[src/rtl/key_pkg.sv]
// Shared definitions for the key/LED array: debounce FSM state encoding
// and the LED behaviour selector values.
package key_pkg;

    typedef enum logic [1:0] {
        IDLE    = 2'd0,
        FILT_DN = 2'd1,
        PRESSED = 2'd2,
        FILT_UP = 2'd3
    } key_state_t;

    localparam int FOLLOW = 0;
    localparam int TOGGLE = 1;

endpackage

[src/rtl/key_debounce.sv]
// One key channel: 2-flop synchronizer, debounce FSM, and a saturating
// long-press counter producing registered one-cycle event pulses.
module key_debounce
    import key_pkg::*;
#(
    parameter int unsigned CNT_MAX  = 25'd999_999,
    parameter int unsigned LONG_MAX = 32'd49_999_999
) (
    input  logic sys_clk,
    input  logic sys_rst_n,
    input  logic key,
    output logic press,
    output logic rel,
    output logic long_hit,
    output logic held
);

    localparam int CW = $clog2(CNT_MAX);
    localparam int LW = $clog2(LONG_MAX + 1);
    localparam logic [CW-1:0] CNT_LAST  = CW'(CNT_MAX - 1);
    localparam logic [LW-1:0] LONG_LAST = LW'(LONG_MAX - 1);
    localparam logic [LW-1:0] LONG_TOP  = LW'(LONG_MAX);

    logic [1:0]    sync;
    logic          synced;
    key_state_t    state, state_n;
    logic [CW-1:0] cnt, cnt_n;
    logic [LW-1:0] long_cnt, long_n;
    logic          press_n, rel_n, long_hit_n;

    assign synced = sync[1];
    assign held   = (state == PRESSED) || (state == FILT_UP);

    always_ff @(posedge sys_clk) begin
        if (!sys_rst_n) begin
            sync     <= 2'b11;
            state    <= IDLE;
            cnt      <= '0;
            long_cnt <= '0;
            press    <= 1'b0;
            rel      <= 1'b0;
            long_hit <= 1'b0;
        end else begin
            sync     <= {sync[0], key};
            state    <= state_n;
            cnt      <= cnt_n;
            long_cnt <= long_n;
            press    <= press_n;
            rel      <= rel_n;
            long_hit <= long_hit_n;
        end
    end

    always_comb begin
        state_n    = state;
        cnt_n      = cnt;
        long_n     = long_cnt;
        press_n    = 1'b0;
        rel_n      = 1'b0;
        long_hit_n = 1'b0;
        unique case (state)
            IDLE: begin
                if (!synced) begin
                    state_n = FILT_DN;
                    cnt_n   = '0;
                end
            end
            FILT_DN: begin
                if (synced) begin
                    state_n = IDLE;
                    cnt_n   = '0;
                end else if (cnt == CNT_LAST) begin
                    state_n = PRESSED;
                    press_n = 1'b1;
                    long_n  = '0;
                end else begin
                    cnt_n = cnt + 1'b1;
                end
            end
            PRESSED: begin
                if (synced) begin
                    state_n = FILT_UP;
                    cnt_n   = '0;
                end else begin
                    // Saturating one past the threshold keeps the pulse single
                    if (long_cnt < LONG_TOP) begin
                        long_n = long_cnt + 1'b1;
                    end
                    long_hit_n = (long_cnt == LONG_LAST);
                end
            end
            FILT_UP: begin
                if (!synced) begin
                    state_n = PRESSED;
                end else if (cnt == CNT_LAST) begin
                    state_n = IDLE;
                    rel_n   = 1'b1;
                end else begin
                    cnt_n = cnt + 1'b1;
                end
            end
            default: begin
                state_n = IDLE;
            end
        endcase
    end

endmodule

[src/rtl/key_led_array.sv]
// Array of independently debounced keys driving LEDs either directly
// (FOLLOW) or as toggles cleared by any long press (TOGGLE).
module key_led_array
    import key_pkg::*;
#(
    parameter int          KEY_NUM  = 2,
    parameter int unsigned CNT_MAX  = 25'd999_999,
    parameter int unsigned LONG_MAX = 32'd49_999_999,
    parameter int          LED_MODE = 1
) (
    input  logic               sys_clk,
    input  logic               sys_rst_n,
    input  logic [KEY_NUM-1:0] key,
    output logic [KEY_NUM-1:0] led,
    output logic [KEY_NUM-1:0] key_press,
    output logic [KEY_NUM-1:0] key_release,
    output logic [KEY_NUM-1:0] key_long
);

    logic [KEY_NUM-1:0] held;
    logic [KEY_NUM-1:0] led_q;

    for (genvar i = 0; i < KEY_NUM; i++) begin : g_ch
        key_debounce #(
            .CNT_MAX (CNT_MAX),
            .LONG_MAX(LONG_MAX)
        ) u_deb (
            .sys_clk  (sys_clk),
            .sys_rst_n(sys_rst_n),
            .key      (key[i]),
            .press    (key_press[i]),
            .rel      (key_release[i]),
            .long_hit (key_long[i]),
            .held     (held[i])
        );
    end

    // A long press anywhere wins over toggles landing in the same cycle
    always_ff @(posedge sys_clk) begin
        if (!sys_rst_n) begin
            led_q <= '0;
        end else if (|key_long) begin
            led_q <= '0;
        end else begin
            led_q <= led_q ^ key_press;
        end
    end

    assign led = (LED_MODE == FOLLOW) ? held : led_q;

endmodule

[config.mk]
export PLATFORM = asap7
export DESIGN_NAME = key_led_array
export DESIGN_NICKNAME = d
export VERILOG_FILES = /design/src/rtl/key_pkg.sv /design/src/rtl/key_debounce.sv /design/src/rtl/key_led_array.sv
export SDC_FILE = /design/constraint.sdc
export NUM_CORES = 1
export LEC_CHECK = 0
export ABC_AREA = 1
export ABC_CLOCK_PERIOD_IN_PS = 230
export BUFFER_PORTS_ARGS = -buffer_cell BUFx2_ASAP7_75t_R
export CAP_MARGIN = 25
export CORE_UTILIZATION = 45
export CORNER = BC
export CTS_CLUSTER_SIZE = 24
export DETAILED_ROUTE_END_ITERATION = 7
export GPL_TIMING_DRIVEN = 0
export PLACE_DENSITY = 0.61
export SYNTH_ARGS = -nofsm -noshare
export SYNTH_HDL_FRONTEND = slang
export SYNTH_SLANG_ARGS = --single-unit
export TNS_END_PERCENT = 50
[constraint.sdc]
# times in ps, capacitances in fF
create_clock -name sys_clk -period 230 [get_ports sys_clk]
set_input_delay 46 -clock sys_clk [delete_from_list [all_inputs] [get_ports sys_clk]]
set_output_delay 46 -clock sys_clk [all_outputs]
set_load 0.5 [all_outputs]
==> key figures, run 1 <==
Floorplanning
  – Die Area: between 300 and 400 µm²
  – Chip width: roughly 17 µm
  – Die H: 17.3 µm
  – Ports: 12
  – Initial cell density of the core: 0.458
  – Core ar.: 231 µm²
  – Site Rows: 56

Routing
  – Via count: 6926
  – M3 wire length: 830 µm
  – Top Layer Used: M5
  – Drt first-iter violations: 74
  – Antenna-violating nets left: 0
  – M4 Routed Length: 70 µm
  – Detailed Routing Iterations Pass 1: 3
  – DRT Wirelength: 1780 µm
  – Via-to-Cell Ratio: 6.51
  – DRC viols: 0
  – Wire per inst: 1.67 µm
  – M2 Routed Length: 855 µm

STA
  – Final setup fails: 0
  – Tcrit/Tclk final: 0.966
  – Relative slew slack: 0.816
  – Fin. max-slew vios: 0
  – Final Hold Fails: 0
  – Hold Slack: 5.58 ps
  – Post-Route Setup TNS: 0 ps
  – Slew @ Worst Pin: 58.8 ps
  – RSZ-0062 raised after global routing: yes
  – Final min period: about 220 ps
  – Max Clk Rate: roughly 4500 MHz
  – Skew final: around 5.7 ps

Critical path
  – Max stage delay on crit path: 54 ps
  – Cell mode on critical path: NOR2x1
  – Critical path's top delay family: simple AND/OR/NAND/NOR gates
  – Crit. End Element: flop
  – Worst-path fanout max: 10
  – Critical path launch point type: flop
  – Worst path cell trace: NOR2x1 > NAND2x1 > NOR2x1 > NAND2x1 > NOR2x1 > NOR2x1 > NOR2x2 > BUFx6f > NAND2x1 > AOI21x1
  – CP Data Required Time: 280 ps
  – CP max stage cell: DFFHQNx1
  – CP Class: reg -> reg
  – R2R Setup Slk: 8 ps
  – CP arrival: 273 ps
  – Worst path bufs/invs: 1

Cells and area
  – Fin util: 0.494
  – N_diodes: 0
  – Layout cell share with drive strength beyond 1: 0.185
  – Final #Nets: 951
  – Commonest non-fill, non-tap cells in the layout: 192 x NAND2x1, 138 x NOR2x1, 115 x INVx1
  – Area grow syn2layout: 7.65%
  – Commonest non-fill, non-tap cell in the layout: NAND2x1

Yosys
  – Synth cell types: 29
  – Register area share after synthesis: 0.297
  – Mean post-synth cell area: 0.115 µm²
  – Post-Synthesis Cell Area: 106 µm²
  – Synthesized instance count: 918
  – Syn nets: 922
  – Flops & latches, synth: 108
  – Synth Warn #: 1

Clock tree
  – Max Buffers Root-to-Sink: 2
  – Clock latency at the later pin of the worst-skew pair: 54 ps
  – Number of buffers created by CTS: 9
  – Clock root cell: BUFx4
  – CTS tree: done
  – CTS sink cnt: 108
  – Clock Pin Slew Worst Setup and Hold Paths: about 26 ps
  – CTS H-tree depth: 3

Placed design
  – Port bufs: 11
  – Dpl hpwl: between 1000 and 1500 µm
  – GPL Wtd Cong: 0.570

GRT
  – GRT Residual Overflow: 0
  – First-pass GRT wire length: about 3000 µm
  – Total Routing Usage GR: 0.0745
  – Largest net degree at the start of global routing: 21
  – Vias in the first global route: 6411

Status
  – Status: finished, final reports clean

Power
  – Power Total: 0.00125 W
  – Peak VDD IR: between 4 and 5 mV
  – Pleak: 68.3 nW
  – P per Cell Area: approximately 11000 nW/µm²

Min path
  – Hold Crit Class: in -> reg

Job
  – Maximum capacitance violations: 0
-- synthesized netlist by cell type --
| cell | n | area (µm²) |
|---|---|---|
| AND2x2 | 21 | 1.84 |
| AND2x4 | 2 | 0.292 |
| AND3x1 | 51 | 4.46 |
| AND4x1 | 11 | 1.12 |
| AND5x1 | 3 | 0.350 |
| AO21x1 | 14 | 1.22 |
| AOI211x1 | 5 | 0.875 |
| AOI21x1 | 81 | 9.45 |
| AOI221x1 | 1 | 0.204 |
| BUFx2 | 22 | 1.60 |
| BUFx3 | 4 | 0.350 |
| BUFx6f | 4 | 0.583 |
| DFFHQNx1 | 108 | 31.5 |
| INVx1 | 118 | 5.16 |
| INVx2 | 6 | 0.350 |
| NAND2x1 | 195 | 17.1 |
| NAND2x2 | 2 | 0.292 |
| NAND3x1 | 15 | 2.41 |
| NOR2x1 | 141 | 12.3 |
| NOR2x2 | 8 | 1.17 |
| NOR3x1 | 12 | 1.92 |
| OA211x2 | 7 | 0.816 |
| OA21x2 | 21 | 2.14 |
| OAI21x1 | 33 | 3.85 |
| OR2x2 | 5 | 0.437 |
| OR3x1 | 3 | 0.262 |
| OR4x1 | 2 | 0.204 |
| XNOR2x2 | 2 | 0.321 |
| XOR2x2 | 21 | 3.37 |
-- cells by family (layout without fill, tap and decap cells) --
kind of cell / after synthesis / after routing / synth area share
AO/OA/AOI/OAI: 162 / 162 / 0.175
XOR/XNOR: 23 / 23 / 0.0348
buffers and inverters: 154 / 188 / 0.0760
flip-flops: 108 / 108 / 0.297
AND/OR/NAND/NOR: 471 / 471 / 0.417
-- cell type report --
cell class / count / area [µm²]
buffer: 30 / 2.61
clock buffer: 11 / 1.39
clock inverter: 5 / 1.46
fill: 1278 / 117
inverter: 124 / 5.55
multi-input combinational: 656 / 66.7
sequential: 108 / 31.6
tap: 112 / 3.27
timing repair buffer: 18 / 1.41
-- routing by layer --
layer,vias up,global-route usage
M7,-,0
M6,0,0
M5,0,0.0136
M4,22,0.0144
M3,154,0.141
M2,3797,0.195
M1,2953,-
-- path summary, 6_finish.rpt --
kind	start	end	cells past startpoint
worst max-delay path	g_ch[0].u_deb.long_cnt[20]$_SDFFE_PN0P_	g_ch[0].u_deb.long_cnt[18]$_SDFFE_PN0P_	10
worst min-delay path	key[1]	g_ch[1].u_deb.sync[0]$_SDFF_PN1_	2
worst max register to register	g_ch[0].u_deb.long_cnt[20]$_SDFFE_PN0P_	g_ch[0].u_deb.long_cnt[18]$_SDFFE_PN0P_	10
worst min register to register	g_ch[0].u_deb.sync[0]$_SDFF_PN1_	g_ch[0].u_deb.sync[1]$_SDFF_PN1_	1
-- per-stage QoR --
stage | cells | cell area [µm²] | setup WS (ps)
after global routing | 1064 | 114 | -0.0515
final | 1064 | 114 | 7.80
after floorplan | 918 | 106 | 11.1
after global placement | 1041 | 110 | -11.4
after detailed placement | 1041 | 110 | -11.4
after CTS | 1059 | 113 | 1.49
-- registers in the layout, indices dropped and copies added, names as in the netlist --
name,flops
g_ch.u_deb.rel,2
g_ch.u_deb.long_cnt,52
g_ch.u_deb.state,4
g_ch.u_deb.press,2
g_ch.u_deb.long_hit,2
led,2
g_ch.u_deb.sync,4
g_ch.u_deb.cnt,40
-- power by group --
part | switching, W | internal (W) | total (W) | leakage, nW
Combinational | 0.0000531 | 0.0000210 | 0.0000741 | 48.6
Clock | 0.000288 | 0.000180 | 0.000468 | 1.72
Sequential | 0.00000467 | 0.000707 | 0.000712 | 18.0
-- what timing repair did --
| item | 4_1_cts | 5_1_grt |
|---|---|---|
| hold buffers | 0 | 0 |
| endpoints found under the setup margin | 55 | 48 |
| pin swaps | 2 | 1 |
| gates resized for setup | 10 | 10 |
| setup buffers | 2 | 5 |
Power figures use the tool's default switching activity.
==> run 2: changes to the inputs <==
- ABC_CLOCK_PERIOD_IN_PS: 230 -> 190
- CORE_MARGIN: default -> 1.5
- PLACE_DENSITY: 0.61 -> 0.63
- clock period: 230 -> 190 ps (I/O delays scaled with it)
==> key figures, run 2 (synthesis results as in run 1) <==
Status
  – Status: finished, violations left
  – Failing checks: negative setup slack

Critical path
  – Worst-path fanout max: 8
  – Crit. End Element: flop
  – Max stage delay on crit path: 50 ps
  – Critical path launch point type: flop
  – CP Class: reg -> reg
  – R2R Setup Slk: -21 ps
  – CP Data Required Time: 231 ps
  – Worst path cell trace: INVx2 > NAND2x1 > NOR2x1 > NAND2x2 > NOR2x2 > INVx2 > OAI21x1 > OAI21x1 > BUFx6f > NAND2x1 > AOI21x1
  – CP max stage cell: DFFHQNx1
  – CP arrival: 252 ps

STA
  – Post-Route Setup TNS: -1083 ps
  – Slew @ Worst Pin: about 55 ps
  – Skew final: 5.06 ps
  – Final setup margin: -20.6 ps
  – Max Clk Rate: roughly 4700 MHz
  – Final setup fails: 76
  – Tcrit/Tclk final: 1.11
  – Final min period: 211 ps
  – Final Hold Fails: 0
  – Fin. max-slew vios: 0
  – RSZ-0062 raised after global routing: yes
  – Relative slew slack: 0.827

Cells and area
  – Commonest non-fill, non-tap cells in the layout: 136 x NAND2x1, 130 x NOR2x1, 104 x INVx1
  – Final #Nets: 1039
  – Area grow syn2layout: 20.1%
  – Largest regs: g_ch.u_deb.long_cnt: 52 flops, g_ch.u_deb.cnt: 40 flops
  – Commonest non-fill, non-tap cell in the layout: NAND2x1
  – Finished Layout Cells: 1152
  – Max reg flops: 52
  – Fin util: 0.550
  – Layout cell share with drive strength beyond 1: 0.343
  – Largest Register: g_ch.u_deb.long_cnt
  – N_diodes: 0

Routing
  – DRT Wirelength: 2010 µm
  – Drt first-iter violations: 96
  – Via-to-Cell Ratio: between 6 and 7
  – M3 wire length: around 950 µm
  – M2 Routed Length: 908 µm
  – DRC viols: 0
  – Wire per inst: 1.74 µm
  – M4 Routed Length: around 120 µm
  – Via count: 7461
  – Antenna-violating nets left: 0
  – Detailed Routing Iterations Pass 1: 3

Clock tree
  – CTS sink cnt: 108
  – Clock root cell: BUFx4
  – Clock Pin Slew Worst Setup and Hold Paths: 24 ps
  – Max Buffers Root-to-Sink: 2
  – CTS H-tree depth: 3
  – CTS tree: done
  – Clock latency at the later pin of the worst-skew pair: 54 ps
  – Number of buffers created by CTS: 9

Floorplanning
  – Core ar.: 231 µm²
  – Site Rows: 56
  – Die H: approximately 18 µm
  – Chip width: 18.3 µm
  – Ports: 12
  – Die Area: approximately 340 µm²
  – Initial cell density of the core: 0.458

Placed design
  – GPL Wtd Cong: 0.571
  – Port bufs: 11
  – Dpl ws: -48.9 ps
  – Placed Instances: between 1000 and 1500
  – Dpl hpwl: 1400 µm

GRT
  – GRT Residual Overflow: 0
  – Vias in the first global route: just under 7000
  – Largest net degree at the start of global routing: 19
  – First-pass GRT wire length: 3250 µm
  – Total Routing Usage GR: 0.0727

Power
  – Pleak: 89.7 nW
  – P per Cell Area: 12000 nW/µm²
  – Peak VDD IR: slightly above 6 mV

Job
  – Maximum capacitance violations: 0

Min path
  – Hold Crit Class: in -> reg
run 2: through the flow:
stage | area [µm²] | hold slack, ps | total power, W
6_report | 127 | 11.9 | 0.00152
5_1_grt | 127 | 9.12 | 0.00156
2_1_floorplan | 108 | 30.4 | 0.000971
3_3_place_gp | 112 | 30.8 | 0.000988
4_1_cts | 126 | 10.2 | 0.00153
3_5_place_dp | 112 | 30.8 | 0.000987
run 2: per-layer routing:
metal | GRT usage | vias up | share of wire
M7 | 0 | - | 0
M6 | 0 | 0 | 0
M5 | 0.0145 | 0 | 0.013
M4 | 0.0125 | 18 | 0.059
M3 | 0.140 | 251 | 0.47
M2 | 0.186 | 4062 | 0.45
M1 | - | 3130 | -
run 2: final timing paths:
path / startpoint / depth (start not counted) / endpoint
worst max-delay path: g_ch[1].u_deb.long_cnt[19]$_SDFFE_PN0P_ / 11 / g_ch[1].u_deb.long_cnt[8]$_SDFFE_PN0P_
worst min-delay path: key[1] / 3 / g_ch[1].u_deb.sync[0]$_SDFF_PN1_
worst max register to register: g_ch[1].u_deb.long_cnt[19]$_SDFFE_PN0P_ / 11 / g_ch[1].u_deb.long_cnt[8]$_SDFFE_PN0P_
worst min register to register: g_ch[0].u_deb.sync[0]$_SDFF_PN1_ / 1 / g_ch[0].u_deb.sync[1]$_SDFF_PN1_
run 2: cell type report:
cell class / instances / area (µm²)
repair buffers: 106 / 10.0
multi-input cells: 657 / 71.1
clock inverters: 5 / 0.685
clock buffers: 11 / 1.47
inverters: 124 / 5.79
flip-flops and latches: 108 / 31.8
plain buffers: 29 / 3.08
well taps: 112 / 3.27
fillers: 1252 / 104
run 2: what timing repair did:
item                                    CTS  global route
gates cloned                              5             2
gates resized for setup                  79            23
pin swaps                                29            32
hold endpoints to repair                  2             0
hold buffers                              2             0
setup buffers                            84             3
endpoints found under the setup margin   80            84
run 2: critical path, delay by kind of cell, from the launching register on:
kind / cells / cell delay [ps]
and+or+nand+nor: 5 / 63
DFF: 1 / 50
buffers and inverters: 3 / 41
AOI/OAI and AO/OA: 3 / 42
run 2: report_power, final:
group,switching [W],leakage [nW],total (W),internal [W]
combinational,0.0000773,69.4,0.000122,0.0000445
sequential,0.00000501,18.7,0.000861,0.000856
clock,0.000323,1.60,0.000541,0.000218
